--- config.mk ---
export PLATFORM = asap7
export DESIGN_NAME = rf_access_arbiter
export DESIGN_NICKNAME = d
export VERILOG_FILES = /design/src/rtl/rf_access_arbiter.sv
export SDC_FILE = /design/constraint.sdc
export NUM_CORES = 1
export LEC_CHECK = 0
export CAP_MARGIN = 10
export CORE_MARGIN = 1.5
export CORE_UTILIZATION = 45
export CORNER = BC
export CTS_CLUSTER_DIAMETER = 8
export CTS_CLUSTER_SIZE = 14
export DETAILED_ROUTE_END_ITERATION = 16
export DONT_BUFFER_PORTS = 1
export SLEW_MARGIN = 30
export SYNTH_ARGS = -nofsm -noshare
export SYNTH_HDL_FRONTEND = slang
export SYNTH_SLANG_ARGS = --single-unit
--- constraint.sdc ---
# times in ps, capacitances in fF
create_clock -name clk_n -period 1130 [get_ports clk_n]
set_input_delay 226 -clock clk_n [delete_from_list [all_inputs] [get_ports clk_n]]
set_output_delay 226 -clock clk_n [all_outputs]
set_load 3 [all_outputs]
--- src/rtl/rf_access_arbiter.sv ---
// Two-requester round-robin arbiter in front of a built-in bank of NREG clock-enabled registers.
// All state updates on the falling edge of clk_n; grants are combinational from the owner state.
module rf_access_arbiter #(
  parameter int unsigned NREG      = 8,
  parameter int unsigned AW        = 3,
  parameter int unsigned DW        = 16,
  parameter int unsigned BURST_MAX = 4
) (
  input  logic          clk_n,
  input  logic          rst,
  input  logic          a_req,
  input  logic          a_lock,
  input  logic          a_we,
  input  logic [AW-1:0] a_addr,
  input  logic [DW-1:0] a_wdata,
  output logic          a_gnt,
  output logic [DW-1:0] a_rdata,
  output logic          a_rvalid,
  input  logic          b_req,
  input  logic          b_lock,
  input  logic          b_we,
  input  logic [AW-1:0] b_addr,
  input  logic [DW-1:0] b_wdata,
  output logic          b_gnt,
  output logic [DW-1:0] b_rdata,
  output logic          b_rvalid
);

  localparam int unsigned CW = $clog2(BURST_MAX + 1);

  typedef enum logic [1:0] {
    IDLE  = 2'd0,
    OWN_A = 2'd1,
    OWN_B = 2'd2
  } state_e;

  typedef struct packed {
    logic          we;
    logic [AW-1:0] addr;
    logic [DW-1:0] wdata;
  } acc_t;

  generate
    if (NREG != (32'd1 << AW)) begin : g_bad_param
      $error("rf_access_arbiter: NREG must equal 2**AW");
    end
  endgenerate

  state_e        state_q, state_d;
  logic [CW-1:0] cnt_q, cnt_d;
  logic          ptr_q, ptr_d;   // 0 = A, 1 = B; favoured requester on IDLE contention

  logic [DW-1:0] regs_q [NREG];
  logic [DW-1:0] regs_d [NREG];
  logic [NREG-1:0] wen_c;

  acc_t          acc_c;
  logic          acc_go_c;
  logic [DW-1:0] rd_word_c;

  logic [DW-1:0] a_rdata_q, a_rdata_d;
  logic [DW-1:0] b_rdata_q, b_rdata_d;
  logic          a_rvalid_q, a_rvalid_d;
  logic          b_rvalid_q, b_rvalid_d;

  // State register
  always_ff @(negedge clk_n or posedge rst) begin
    if (rst) begin
      state_q <= IDLE;
      cnt_q   <= '0;
      ptr_q   <= 1'b0;
    end else begin
      state_q <= state_d;
      cnt_q   <= cnt_d;
      ptr_q   <= ptr_d;
    end
  end

  // Next-state: round-robin entry, bounded lock bursts, forced release to a waiting peer
  always_comb begin
    state_d = state_q;
    cnt_d   = cnt_q;
    ptr_d   = ptr_q;
    case (state_q)
      IDLE: begin
        if (a_req && (!b_req || !ptr_q)) begin
          state_d = OWN_A;
          ptr_d   = 1'b0;
          cnt_d   = '0;
        end else if (b_req) begin
          state_d = OWN_B;
          ptr_d   = 1'b1;
          cnt_d   = '0;
        end
      end
      OWN_A: begin
        if (!a_req) begin
          cnt_d = '0;
          if (b_req) begin
            state_d = OWN_B;
            ptr_d   = 1'b1;
          end else begin
            state_d = IDLE;
          end
        end else if (b_req) begin
          if (a_lock && (cnt_q < CW'(BURST_MAX - 1))) begin
            cnt_d = cnt_q + CW'(1);
          end else begin
            state_d = OWN_B;
            ptr_d   = 1'b1;
            cnt_d   = '0;
          end
        end
      end
      OWN_B: begin
        if (!b_req) begin
          cnt_d = '0;
          if (a_req) begin
            state_d = OWN_A;
            ptr_d   = 1'b0;
          end else begin
            state_d = IDLE;
          end
        end else if (a_req) begin
          if (b_lock && (cnt_q < CW'(BURST_MAX - 1))) begin
            cnt_d = cnt_q + CW'(1);
          end else begin
            state_d = OWN_A;
            ptr_d   = 1'b0;
            cnt_d   = '0;
          end
        end
      end
      default: begin
        state_d = IDLE;
        cnt_d   = '0;
      end
    endcase
  end

  // Grant outputs: owner state qualified by the owner's live request
  always_comb begin
    a_gnt = 1'b0;
    b_gnt = 1'b0;
    if (state_q == OWN_A) a_gnt = a_req;
    if (state_q == OWN_B) b_gnt = b_req;
  end

  // Access mux, per-register write enables and read capture
  always_comb begin
    acc_c    = '0;
    acc_go_c = a_gnt | b_gnt;
    if (a_gnt) begin
      acc_c = '{we: a_we, addr: a_addr, wdata: a_wdata};
    end else if (b_gnt) begin
      acc_c = '{we: b_we, addr: b_addr, wdata: b_wdata};
    end

    wen_c = '0;
    if (acc_go_c && acc_c.we) wen_c[acc_c.addr] = 1'b1;

    for (int i = 0; i < int'(NREG); i++) begin
      regs_d[i] = wen_c[i] ? acc_c.wdata : regs_q[i];
    end

    rd_word_c  = regs_q[acc_c.addr];
    a_rdata_d  = a_rdata_q;
    b_rdata_d  = b_rdata_q;
    a_rvalid_d = 1'b0;
    b_rvalid_d = 1'b0;
    if (a_gnt && !acc_c.we) begin
      a_rdata_d  = rd_word_c;
      a_rvalid_d = 1'b1;
    end
    if (b_gnt && !acc_c.we) begin
      b_rdata_d  = rd_word_c;
      b_rvalid_d = 1'b1;
    end
  end

  // Register bank and read-return flops
  always_ff @(negedge clk_n or posedge rst) begin
    if (rst) begin
      for (int i = 0; i < int'(NREG); i++) regs_q[i] <= '0;
      a_rdata_q  <= '0;
      b_rdata_q  <= '0;
      a_rvalid_q <= 1'b0;
      b_rvalid_q <= 1'b0;
    end else begin
      for (int i = 0; i < int'(NREG); i++) regs_q[i] <= regs_d[i];
      a_rdata_q  <= a_rdata_d;
      b_rdata_q  <= b_rdata_d;
      a_rvalid_q <= a_rvalid_d;
      b_rvalid_q <= b_rvalid_d;
    end
  end

  assign a_rdata  = a_rdata_q;
  assign b_rdata  = b_rdata_q;
  assign a_rvalid = a_rvalid_q;
  assign b_rvalid = b_rvalid_q;

endmodule

Yosys cells after proc, flatten, opt, wreduce, memory -nomap -nowiden
Index checks and enable logic that the tools add are counted.
{ "totals": {"regBits": 168, "in_bits": 46, "out_inout_bits": 36, "wordCells": 88} }
{ "classes": {"addsub": 1, "order_cmp": 4, "n_eq_ne": 8, "muxes": 42, "n_bitwise": 2, "reduce_logical": 16} }
{ "ops": {"columns": ["operator", "count"], "rows": [
  ["$bmux W16 S3", 1],
  ["$mux W20", 2],
  ["$mux W16", 2],
  ["$mux W3", 8],
  ["$mux W2", 9],
  ["$mux W1", 15],
  ["$ne A3 B3 Y1 const B", 5],
  ["$reduce_and A5 Y1", 2],
  ["$pmux W3 S3", 1],
  ["$mux W8", 1],
  ["$logic_and A1 B1 Y1", 7],
  ["$pmux W2 S3", 1],
  ["$ge A4 B4 Y1 const B", 1],
  ["$lt A3 B4 Y1 const B", 1],
  ["$not A3 Y4", 1],
  ["$add A3 B1 Y3 const B", 1],
  ["$demux W1 S3", 1],
  ["$ge A3 B1 Y1 const B", 1],
  ["$logic_not A1 Y1", 3],
  ["$lt A3 B2 Y1 const B", 1],
  ["$pmux W1 S3", 1],
  ["$reduce_and A3 Y1", 1],
  ["$reduce_bool A3 Y1", 1],
  ["$eq A2 B1 Y1 const B", 1],
  ["other kinds (5)", 5]
]} }

Longest topological paths before layout
Gate-level depths: netlist of the first run.
{ "logic_depth": {"ltp_word": 9, "ltp_mapped": 9} }

==> impl_results.md, run 1 <==
- Result of the run: completed
- Number of primary I/O pins: 82
- Cell with the largest stage delay on the worst path: DFFASRHQNx1_ASAP7_75t_R
- Family with the most delay on the worst path: flip-flops
- Width of the die: approximately 21 um
- Setup repair after global routing missed its margin: false
- Max_slew headroom: 37.8%
- Number of buffer and inverter stages on the critical path: 1
- Leading cell types in the layout, fill and taps excluded: INVx1_ASAP7_75t_R (276), DFFASRHQNx1_ASAP7_75t_R (167), TIEHIx1_ASAP7_75t_R (167), AND3x1_ASAP7_75t_R (134), AOI21x1_ASAP7_75t_R (132)
- Post-CTS Repair Setup Buffers: 0
- Post-route total power: around 1200 uW
- M3 wire length: between 1.5 and 2 mm
- Timing endpoint of the critical path: b_gnt
- Share of final-layout standard cells stronger than drive strength 1: roughly 11%
- Critical path's largest stage delay: approximately 70 ps
- Type of the worst min-delay path: reg2reg
- Number of placement rows: 64
- Critical path, cell by cell: INVx1 > AND3x1
- Number of vias in the routed layout: ~10000
- Remaining routing DRC violations: 0
- Register clock-pin slew on the reported worst setup and hold paths: roughly 10 ps
- Peak fanout along the critical path: 15
- GRT Residual Overflow: 0
- Cell area after synthesis: 138 um2
- Number of nets in the layout: around 1300
- Number of cells upsized or downsized after cts: 0
- WS Path Type: reg2out
- Unique masters post-synth: 28
- Clock Skew: 7.51 ps
- Cell count after synthesis: between 900 and 1000
- Worst slew pin tran: around 200 ps
- Area added between synthesis and finish: 14.9%
- Type of origin of the critical path: register
- Antenna-violating nets left: 0
- Area of the multi-input gates: between 60 and 70 um2
- Sequential cell area: between 60 and 70 um2
- Critical Path RT: roughly 900 ps
- Destination of the worst register-to-register timing path: a_rdata[7]
- Sequential cell fraction of total power: 37.9%
- R2R Path Start: state_q[1]
- Routed length per placed instance: 2.51 um
- Relative contribution of combinational cells to total power: 34.2%
- Path length in cells of the critical path: 2
- Yosys reg bits: roughly 170
- M4 routed wirelength: ~440 um
- Largest net degree at the start of global routing: between 100 and 150
- Placeable core region: 302 um2
- Areal power density over the cells: just over 7000 nW/um2
- Sink count of the clock tree: approximately 170
- Sw frac: 41.4%
- Switching power of the nets: between 400 and 500 uW
- Power share of the clock group: about 28%
- Final number of hold-violating endpoints: 0
- Per-cell via count in the routed design: between 7 and 8
- Register-to-Register Setup Slack: approximately 770 ps
- Place WS: roughly 110 ps
- Number of iterations in the first detailed-routing pass: 4
- CTS tree: done
- Number of endpoints failing setup at the final stage: 0
- Placed cells: ~1200
- Worst IR drop on VDD: around 1700 uV
- Starting density of the core: 45.8%
- Global-route total usage across every layer: 9.59%
- # fillers: 1633
- Top_reg_cell synth: DFFASRHQNx1_ASAP7_75t_R
- Total die area: around 420 um2
- Vias in the first global route: roughly 9500
- Share of flip-flops with an asynchronous set or reset after synthesis: 100%
- Setup TNS after final layout: 0 ps
- Antenna diode count: 0
- Final std cells w/o fill: 1350
- Die Y: 20.5 um
- Yosys Warn Count: 1
- Final WS setup: between 70 and 80 ps
- Max Cap Viol: 0
- Wire length of the first global-routing pass: 5.14 mm
- CTS Buf Count: 17
- Wire length on M2: 1.27 mm
- Most common cell after layout, fill and taps aside: INVx1_ASAP7_75t_R
- Skew-Pair Late Insertion Delay: roughly 74 ps
- Data arrival, critical path: just over 800 ps
- Internal Power: 676 uW
- CTS H-tree lvls: 4
- Average cell area after synthesis: 0.149 um2
- Post-detailed-placement half-perimeter wirelength: between 2 and 2.5 mm
- Leakage power: slightly above 0.08 uW
- Proportion of synthesized chip area in sequential cells: around 46%
- Buffer cell driving the clock tree root: BUFx4_ASAP7_75t_R
- Total Routed Length: approximately 3.4 mm
- Number of hold buffers added after CTS: 0
- Gpl congestion: between 0.5 and 0.6
- Worst hold slack: about 40 ps
- Depth of the worst register-to-register path: 8
- Final-report max-slew violation count: 0
- DRC marker count from the first detailed-route iteration: between 200 and 300
- Setup crit end kind: output port
- Number of buffers on the longest clock path: 2
- Setup crit start: state_q[1]
- IO Port Bufs: 0
per-layer routing:
layer	up-vias	share of wire (%)	GRT usage [%]
M3	798	47	17.9
M6	0	0	0
M2	5686	37	22.4
M7	-	0	0
M4	123	13	3.97
M5	0	2.5	3.00
M1	3662	-	-
cell usage after synthesis, types with 4 or more instances:
| cell type | count | share of area, % |
|---|---|---|
| BUFx4f_ASAP7_75t_R | 5 | 0.42 |
| AND2x2_ASAP7_75t_R | 6 | 0.38 |
| OA21x2_ASAP7_75t_R | 5 | 0.37 |
| BUFx3_ASAP7_75t_R | 44 | 2.8 |
| AO32x1_ASAP7_75t_R | 5 | 0.42 |
| AO33x2_ASAP7_75t_R | 32 | 3.4 |
| AOI22x1_ASAP7_75t_R | 16 | 1.7 |
| AO21x1_ASAP7_75t_R | 22 | 1.4 |
| NOR2x1_ASAP7_75t_R | 4 | 0.25 |
| BUFx2_ASAP7_75t_R | 34 | 1.8 |
| DFFASRHQNx1_ASAP7_75t_R | 167 | 46 |
| OA31x2_ASAP7_75t_R | 32 | 5.1 |
| NAND2x1_ASAP7_75t_R | 30 | 1.9 |
| AND3x1_ASAP7_75t_R | 134 | 8.5 |
| AOI21x1_ASAP7_75t_R | 132 | 11 |
| BUFx6f_ASAP7_75t_R | 6 | 0.63 |
| OAI21x1_ASAP7_75t_R | 65 | 5.5 |
| OR3x1_ASAP7_75t_R | 65 | 4.1 |
| INVx1_ASAP7_75t_R | 110 | 3.5 |
kinds of logic after synthesis:
family / synth area share (%)
simple gates: 15.8
other cells: 0.0316
flops: 45.8
buf+inv: 9.15
compound gates: 29.1
xor+xnor: 0.116
worst min path at each step:
| stage | from | endpoint | slack [ps] | depth (start not counted) |
|---|---|---|---|---|
| after floorplan | regs_q[31] | regs_q[31] | 38 | 1 |
| after global placement | regs_q[29] | regs_q[29] | 39 | 1 |
| after detailed placement | regs_q[51] | regs_q[51] | 39 | 1 |
| after CTS | regs_q[51] | regs_q[51] | 40 | 1 |
| after global routing | regs_q[95] | regs_q[95] | 40 | 1 |
| final | regs_q[31] | regs_q[31] | 39 | 1 |
layout make-up:
| cell class | instances | share of cell area (%) |
|---|---|---|
| clock buffer | 19 | 2.67 |
| clock inverter | 180 | 6.73 |
| inverter | 110 | 3.06 |
| multi-input combinational | 558 | 39.2 |
| sequential | 167 | 39.8 |
| tap | 128 | 2.35 |
| tie | 167 | 4.60 |
| timing repair buffer | 21 | 1.52 |
state kept, by name, indices dropped and copies added, names as in the netlist:
register / count
a_rdata: 16
a_rvalid: 1
b_rdata: 16
b_rvalid: 1
cnt_q: 2
ptr_q: 1
regs_q: 128
state_q: 2
power by group through the flow:
stage / combinational, uW / clock (uW) / sequential, uW
after floorplan: 371 / 44.3 / 430
after global placement: 390 / 44.3 / 439
after detailed placement: 393 / 44.3 / 440
after CTS: 394 / 323 / 437
after global routing: 413 / 342 / 442
final: 394 / 322 / 437
through the flow:
stage,utilization (%),area (um2)
CTS,52.3,158
floorplan,-,146
global placement,47.4,143
finish,52.6,159
global route,52.6,159
detailed placement,47.4,143
No activity file was read; power rests on OpenSTA's default activity.
==> run 2: changes to the inputs <==
--- a/config.mk
+++ b/config.mk
@@ -5,7 +5,7 @@
 export SDC_FILE = /design/constraint.sdc
 export NUM_CORES = 1
 export LEC_CHECK = 0
-export CAP_MARGIN = 10
+export ABC_AREA = 1
 export CORE_MARGIN = 1.5
 export CORE_UTILIZATION = 45
 export CORNER = BC
==> impl_results.md, run 2 <==
- Result of the run: completed
- Final number of hold-violating endpoints: 0 (unchanged)
- Critical Path RT: 904 ps (about the same)
- Number of placement rows: 66 (+3.1%)
- Cell with the largest stage delay on the worst path: DFFASRHQNx1_ASAP7_75t_R
- Number of iterations in the first detailed-routing pass: 3 (-1)
- Unique masters post-synth: 32 (+14%)
- Post-CTS Repair Setup Buffers: 0 (unchanged)
- Number of nets in the layout: 1284 (+2.3%)
- Data arrival, critical path: 796 ps (-32 ps)
- Main area contributors after synthesis: DFFASRHQNx1_ASAP7_75t_R (43%), OAI21x1_ASAP7_75t_R (13%), NAND3x1_ASAP7_75t_R (13%)
- Setup TNS after final layout: 0 ps (unchanged)
- Worst IR drop on VDD: 1600 uV (-6.6%)
- Worst hold path cell count: 1 (unchanged)
- Antenna diode count: 0 (unchanged)
- Destination of the worst register-to-register timing path: regs_q[48]
- Leakage power: 0.0866 uW (+6.3%)
- Most common cell after layout, fill and taps aside: INVx1_ASAP7_75t_R
- Number of vias in the routed layout: 9672 (-5.8%)
- Areal power density over the cells: 6970 nW/um2 (-3.9%)
- Gpl congestion: 0.556 (-0.80%)
- Peak fanout along the critical path: 20 (+5)
- Starting density of the core: 46.0% (+0.20 points)
- Max reg flops: 128 (unchanged)
- Biggest register: regs_q
- Number of cells upsized or downsized after cts: 0 (unchanged)
- CTS H-tree lvls: 4 (unchanged)
- Placed cells: 1185 (+3.0%)
- Largest net degree at the start of global routing: 89 (-31%)
- Final-report max-slew violation count: 0 (unchanged)
- Most instantiated library cell after synthesis: NAND2x1_ASAP7_75t_R
- Setup crit end kind: output port
- Global-route total usage across every layer: 8.75% (-0.84 points)
- Cell area after synthesis: 148 um2 (+7.1%)
- Leading cell types in the layout, fill and taps excluded: INVx1_ASAP7_75t_R (217), NAND2x1_ASAP7_75t_R (179), DFFASRHQNx1_ASAP7_75t_R (167), TIEHIx1_ASAP7_75t_R (167), OAI21x1_ASAP7_75t_R (161)
- Type of origin of the critical path: register
- Skew-Pair Late Insertion Delay: 73 ps (about the same)
- Post-detailed-placement half-perimeter wirelength: 2.06 mm (-3.9%)
- IO Port Bufs: 0 (unchanged)
- Share of final-layout standard cells stronger than drive strength 1: 8.47% (-2.7 points)
- Clock Skew: 6.12 ps (-1.38 ps)
- Number of endpoints failing setup at the final stage: 0 (unchanged)
- Width of the die: 21.1 um (+3.0%)
- Switching power of the nets: 492 uW (+3.0%)
- Worst slew pin tran: 194 ps (-4.92 ps)
- Die Y: 21.1 um (+3.0%)
- Setup repair after global routing missed its margin: false
- Wire length of the first global-routing pass: 4.93 mm (-4.2%)
- Number of primary I/O pins: 82 (unchanged)
- Type of the worst min-delay path: reg2reg
- Buffer cell driving the clock tree root: BUFx4_ASAP7_75t_R
- R2R Path Start: state_q[0]
- Average cell area after synthesis: 0.154 um2 (+3.4%)
- Leading post-synthesis cells by instance count: NAND2x1_ASAP7_75t_R (179), DFFASRHQNx1_ASAP7_75t_R (167), OAI21x1_ASAP7_75t_R (161)
- Area added between synthesis and finish: 12.0%
- Worst Hold End: regs_q[51]
- Critical path's largest stage delay: 68 ps (-4 ps)
- Proportion of synthesized chip area in sequential cells: 42.7% (-3.0 points)
- Power share of the clock group: 27.4% (-0.5 points)
- Number of buffers on the longest clock path: 2 (unchanged)
- Yosys Warn Count: 1 (unchanged)
- Biggest area consumer among synthesized cells: DFFASRHQNx1_ASAP7_75t_R
- Total Routed Length: 3.20 mm (-5.9%)
- Relative contribution of combinational cells to total power: 35.0% (+0.8 points)
- Remaining routing DRC violations: 0 (unchanged)
- Antenna-violating nets left: 0 (unchanged)
- Sink count of the clock tree: 167 (unchanged)
- Critical path, cell by cell: NAND3x2 > INVx1
- Vias in the first global route: 9177 (-3.2%)
- Internal Power: 665 uW (-1.5%)
- Sequential cell fraction of total power: 37.6% (-0.3 points)
- CTS Buf Count: 17 (unchanged)
- Max Cap Viol: 0 (unchanged)
- Sw frac: 42.5% (+1.1 points)
- Total die area: 447 um2 (+6.0%)
- Per-cell via count in the routed design: 6.99 (-8.1%)
- Placeable core region: 322 um2 (+6.6%)
- Yosys reg bits: 167 (unchanged)
- Cell count after synthesis: 959 (+3.6%)
- Number of hold buffers added after CTS: 0 (unchanged)
- Register-to-Register Setup Slack: 805 ps (+37 ps)
- Area share of the largest cell type after synthesis: 42.7% (-3.0 points)
- Share of flip-flops with an asynchronous set or reset after synthesis: 100% (unchanged)
- Routed length per placed instance: 2.31 um (-8.1%)
- Final std cells w/o fill: 1383 (+2.4%)
- Top_reg_cell synth: DFFASRHQNx1_ASAP7_75t_R
- WS Path Type: reg2out
- Max_slew headroom: 39.3% (+1.5 points)
- Source of the worst hold timing path: regs_q[51]
- Depth of the worst register-to-register path: 7 (-1)
- DRC marker count from the first detailed-route iteration: 146 (-42%)
- GRT Residual Overflow: 0 (unchanged)
- Register clock-pin slew on the reported worst setup and hold paths: 9 ps (about the same)
- CTS tree: done
- Setup crit start: state_q[0]
run 2: logic make-up (layout without fill, tap and decap cells):
group | Yosys count | after routing | synth area share [%]
other | 1 | 167 | 0.0295
buffers and inverters | 134 | 260 | 7.31
AOI/OAI and AO/OA | 255 | 255 | 19.1
DFF | 167 | 167 | 42.7
and+or+nand+nor | 402 | 402 | 30.9
run 2: critical path: cells and delay by family, from the launching register on:
kind,cells,cell delay (ps)
buffers and inverters,1,50
DFF,1,68
and+or+nand+nor,1,36
run 2: cell type report:
cell class                      instances  area [um2]
Clock inverter                        178        9.13
Multi-Input combinational cell        657        74.2
Fill cell                            1784         156
Tie cell                              167        7.30
Timing Repair Buffer                    8       0.991
Tap cell                              132        3.85
Clock buffer                           21        4.71
Inverter                               53        2.48
Sequential cell                       167        63.3
run 2: metrics by stage:
step           power, uW  cell area, um2  util, %  hold WS, ps  worst slack (ps)
4_1_cts             1160             166     51.5         39.6               104
3_3_place_gp         888             152     47.2         39.3               110
3_5_place_dp         890             152     47.2         39.5               107
2_1_floorplan        866             155        -         38.2              25.0
6_report            1160             166     51.5         39.4               108
5_1_grt             1210             166     51.5         39.8              96.4
run 2: worst max path at each step:
stage	endpoint	slack, ps	cells after the start
global route	b_gnt	96	2
floorplan	a_rdata[0]	25	1
CTS	b_gnt	104	3
global placement	regs_q[112]	110	7
finish	b_gnt	108	2
detailed placement	regs_q[119]	107	7
run 2: routing by layer:
layer | wire length [um] | global-route usage, % | up-vias
M7 | 0 | 0 | -
M4 | 320 | 3.48 | 130
M2 | 1230 | 19.3 | 5412
M5 | 112 | 3.40 | 0
M3 | 1540 | 16.9 | 575
M1 | - | - | 3555
M6 | 0 | 0 | 0
run 2: power groups by stage:
stage	clock network, uW	registers (uW)	logic [uW]
final	317	436	405
after CTS	319	436	408
after global placement	44.3	439	405
after detailed placement	44.3	439	407
after floorplan	44.3	436	386
after global routing	338	442	426
==> run 3: changes to the inputs <==
==> constraint.sdc (replaced) <==
# times in ps, capacitances in fF
create_clock -name clk_n -period 1130 [get_ports clk_n]
set_input_delay 226 -clock clk_n [delete_from_list [all_inputs] [get_ports clk_n]]
set_output_delay 226 -clock clk_n [all_outputs]
set_load 2 [all_outputs]
==> impl_results.md, run 3 (synthesis results as in run 2) <==
- Share of final-layout standard cells stronger than drive strength 1: 8.84% (+0.37 points)
- Post-CTS Repair Setup Buffers: 0 (unchanged)
- Number of placement rows: 66 (unchanged)
- Setup repair after global routing missed its margin: false
- Power share of the clock group: 28.3% (+0.9 points)
- Skew-Pair Late Insertion Delay: 75 ps (+2 ps)
- Biggest register: regs_q
- Die Y: 21.1 um (unchanged)
- Max_slew headroom: 35.8% (-3.5 points)
- Routed length per placed instance: 2.29 um (-0.82%)
- Relative contribution of combinational cells to total power: 34.3% (-0.7 points)
- Setup crit end kind: output port
- Areal power density over the cells: 6980 nW/um2 (about the same)
- CTS Buf Count: 17 (unchanged)
- Total Routed Length: 3.18 mm (-0.53%)
- Cell with the largest stage delay on the worst path: DFFASRHQNx1_ASAP7_75t_R
- Antenna diode count: 0 (unchanged)
- Buffer cell driving the clock tree root: BUFx4_ASAP7_75t_R
- Clock Skew: 6.86 ps (+0.733 ps)
- Final-report max-slew violation count: 0 (unchanged)
- Post-detailed-placement half-perimeter wirelength: 2.00 mm (-2.9%)
- Width of the die: 21.1 um (unchanged)
- Sink count of the clock tree: 167 (unchanged)
- Starting density of the core: 46.0% (unchanged)
- Worst IR drop on VDD: 1970 uV (+23%)
- Number of vias in the routed layout: 9699 (+0.28%)
- Wire length of the first global-routing pass: 4.87 mm (-1.2%)
- Vias in the first global route: 8949 (-2.5%)
- Data arrival, critical path: 797 ps (about the same)
- Total die area: 447 um2 (unchanged)
- Sw frac: 41.8% (-0.69 points)
- Gpl congestion: 0.545 (-2.0%)
- Most common cell after layout, fill and taps aside: INVx1_ASAP7_75t_R
- Number of cells upsized or downsized after cts: 0 (unchanged)
- Switching power of the nets: 487 uW (-1.0%)
- Number of iterations in the first detailed-routing pass: 4 (+1)
- Per-cell via count in the routed design: 6.99 (about the same)
- Remaining routing DRC violations: 0 (unchanged)
- Global-route total usage across every layer: 8.67% (-0.078 points)
- Family with the most delay on the worst path: buffers and inverters
- Number of hold buffers added after CTS: 0 (unchanged)
- Register clock-pin slew on the reported worst setup and hold paths: 8 ps (about the same)
- Max Cap Viol: 0 (unchanged)
- Number of buffers on the longest clock path: 2 (unchanged)
- Internal Power: 678 uW (+1.8%)
- Type of origin of the critical path: register
- WS Path Type: reg2out
- Peak fanout along the critical path: 20 (unchanged)
- Antenna-violating nets left: 0 (unchanged)
- Critical path's largest stage delay: 65 ps (-3 ps)
- Leakage power: 0.0878 uW (+1.4%)
- Placeable core region: 322 um2 (unchanged)
- Number of primary I/O pins: 82 (unchanged)
- DRC marker count from the first detailed-route iteration: 188 (+29%)
- Area added between synthesis and finish: 12.6%
- CTS tree: done
- Wire length on M2: 1.24 mm (+1.1%)
- Type of the worst min-delay path: reg2reg
- GRT Residual Overflow: 0 (unchanged)
- Sequential cell fraction of total power: 37.4% (-0.2 points)
- Leading cell types in the layout, fill and taps excluded: INVx1_ASAP7_75t_R (216), NAND2x1_ASAP7_75t_R (179), DFFASRHQNx1_ASAP7_75t_R (167), TIEHIx1_ASAP7_75t_R (167), OAI21x1_ASAP7_75t_R (161)
- Final number of hold-violating endpoints: 0 (unchanged)
- Largest net degree at the start of global routing: 118 (+33%)
- Max reg flops: 128 (unchanged)
- Placed cells: 1187 (+0.17%)
- Setup TNS after final layout: 0 ps (unchanged)
- IO Port Bufs: 0 (unchanged)
- Number of endpoints failing setup at the final stage: 0 (unchanged)
- Result of the run: completed
- Critical Path RT: 904 ps (about the same)
- Number of buffer and inverter stages on the critical path: 2 (+1)
- M4 routed wirelength: 298 um (-6.9%)
- Critical path, cell by cell: INVx3 > NAND3x2 > INVx1
- # fillers: 1789 (+0.28%)
- Worst hold slack: 39.5 ps (+0.0988 ps)
- Worst slew pin tran: 205 ps (+11.1 ps)
- CTS H-tree lvls: 4 (unchanged)
- M3 wire length: 1.54 mm (about the same)
- Number of nets in the layout: 1288 (+0.31%)
- Final std cells w/o fill: 1387 (+0.29%)
-- run 3: cell types whose count changed in the layout (fill, tap and decap cells not counted), sizes merged --
cell,delta
CKINVDC,-1
BUF,+6
INV,-1
-- run 3: path summary, 6_finish.rpt --
| path | startpoint | end | slack [ps] | cells after the start |
|---|---|---|---|---|
| setup / recovery | state_q[1] | b_gnt | 107 | 3 |
| setup reg to reg | state_q[1] | a_rdata[5] | 805 | 9 |
| hold / removal | regs_q[53] | regs_q[53] | 39 | 1 |
| max in group asynchronous | rst | regs_q[2] | 288 | 4 |
| hold reg to reg | regs_q[53] | regs_q[53] | 39 | 1 |
| min in group asynchronous | rst | a_rdata[10] | 714 | 1 |
-- run 3: metrics by stage --
stage          total power (uW)  cell area [um2]  util (%)  setup slack (ps)
6_report                   1160              167      51.8               107
5_1_grt                    1210              167      51.8              96.9
4_1_cts                    1170              166      51.6               105
3_5_place_dp                883              152      47.2               112
3_3_place_gp                881              152      47.2               114
2_1_floorplan               858              155         -              25.0
-- run 3: layout make-up --
class                      count  area, um2  share of cell area (%)
clock inverter               176       8.76                    5.25
tie                          167       7.30                    4.38
multi-input combinational    657       74.2                    44.5
timing repair buffer          12       1.75                    1.05
sequential                   167       63.3                    37.9
tap                          132       3.85                    2.31
clock buffer                  23       5.18                    3.10
inverter                      53       2.48                    1.49
-- run 3: metal layers --
| metal | global-route usage [%] | share of wire [%] | vias up |
|---|---|---|---|
| M1 | - | - | 3562 |
| M4 | 3.64 | 9.4 | 121 |
| M5 | 3.29 | 3.2 | 0 |
| M2 | 19.3 | 39 | 5450 |
| M3 | 16.5 | 48 | 566 |
| M7 | 0 | 0 | - |
| M6 | 0 | 0 | 0 |
-- run 3: power groups by stage --
stage,clock [uW],sequential [uW],combinational (uW)
floorplan,44.3,436,378
global placement,44.3,439,397
detailed placement,44.3,439,400
CTS,331,437,401
global route,351,441,419
finish,330,436,399
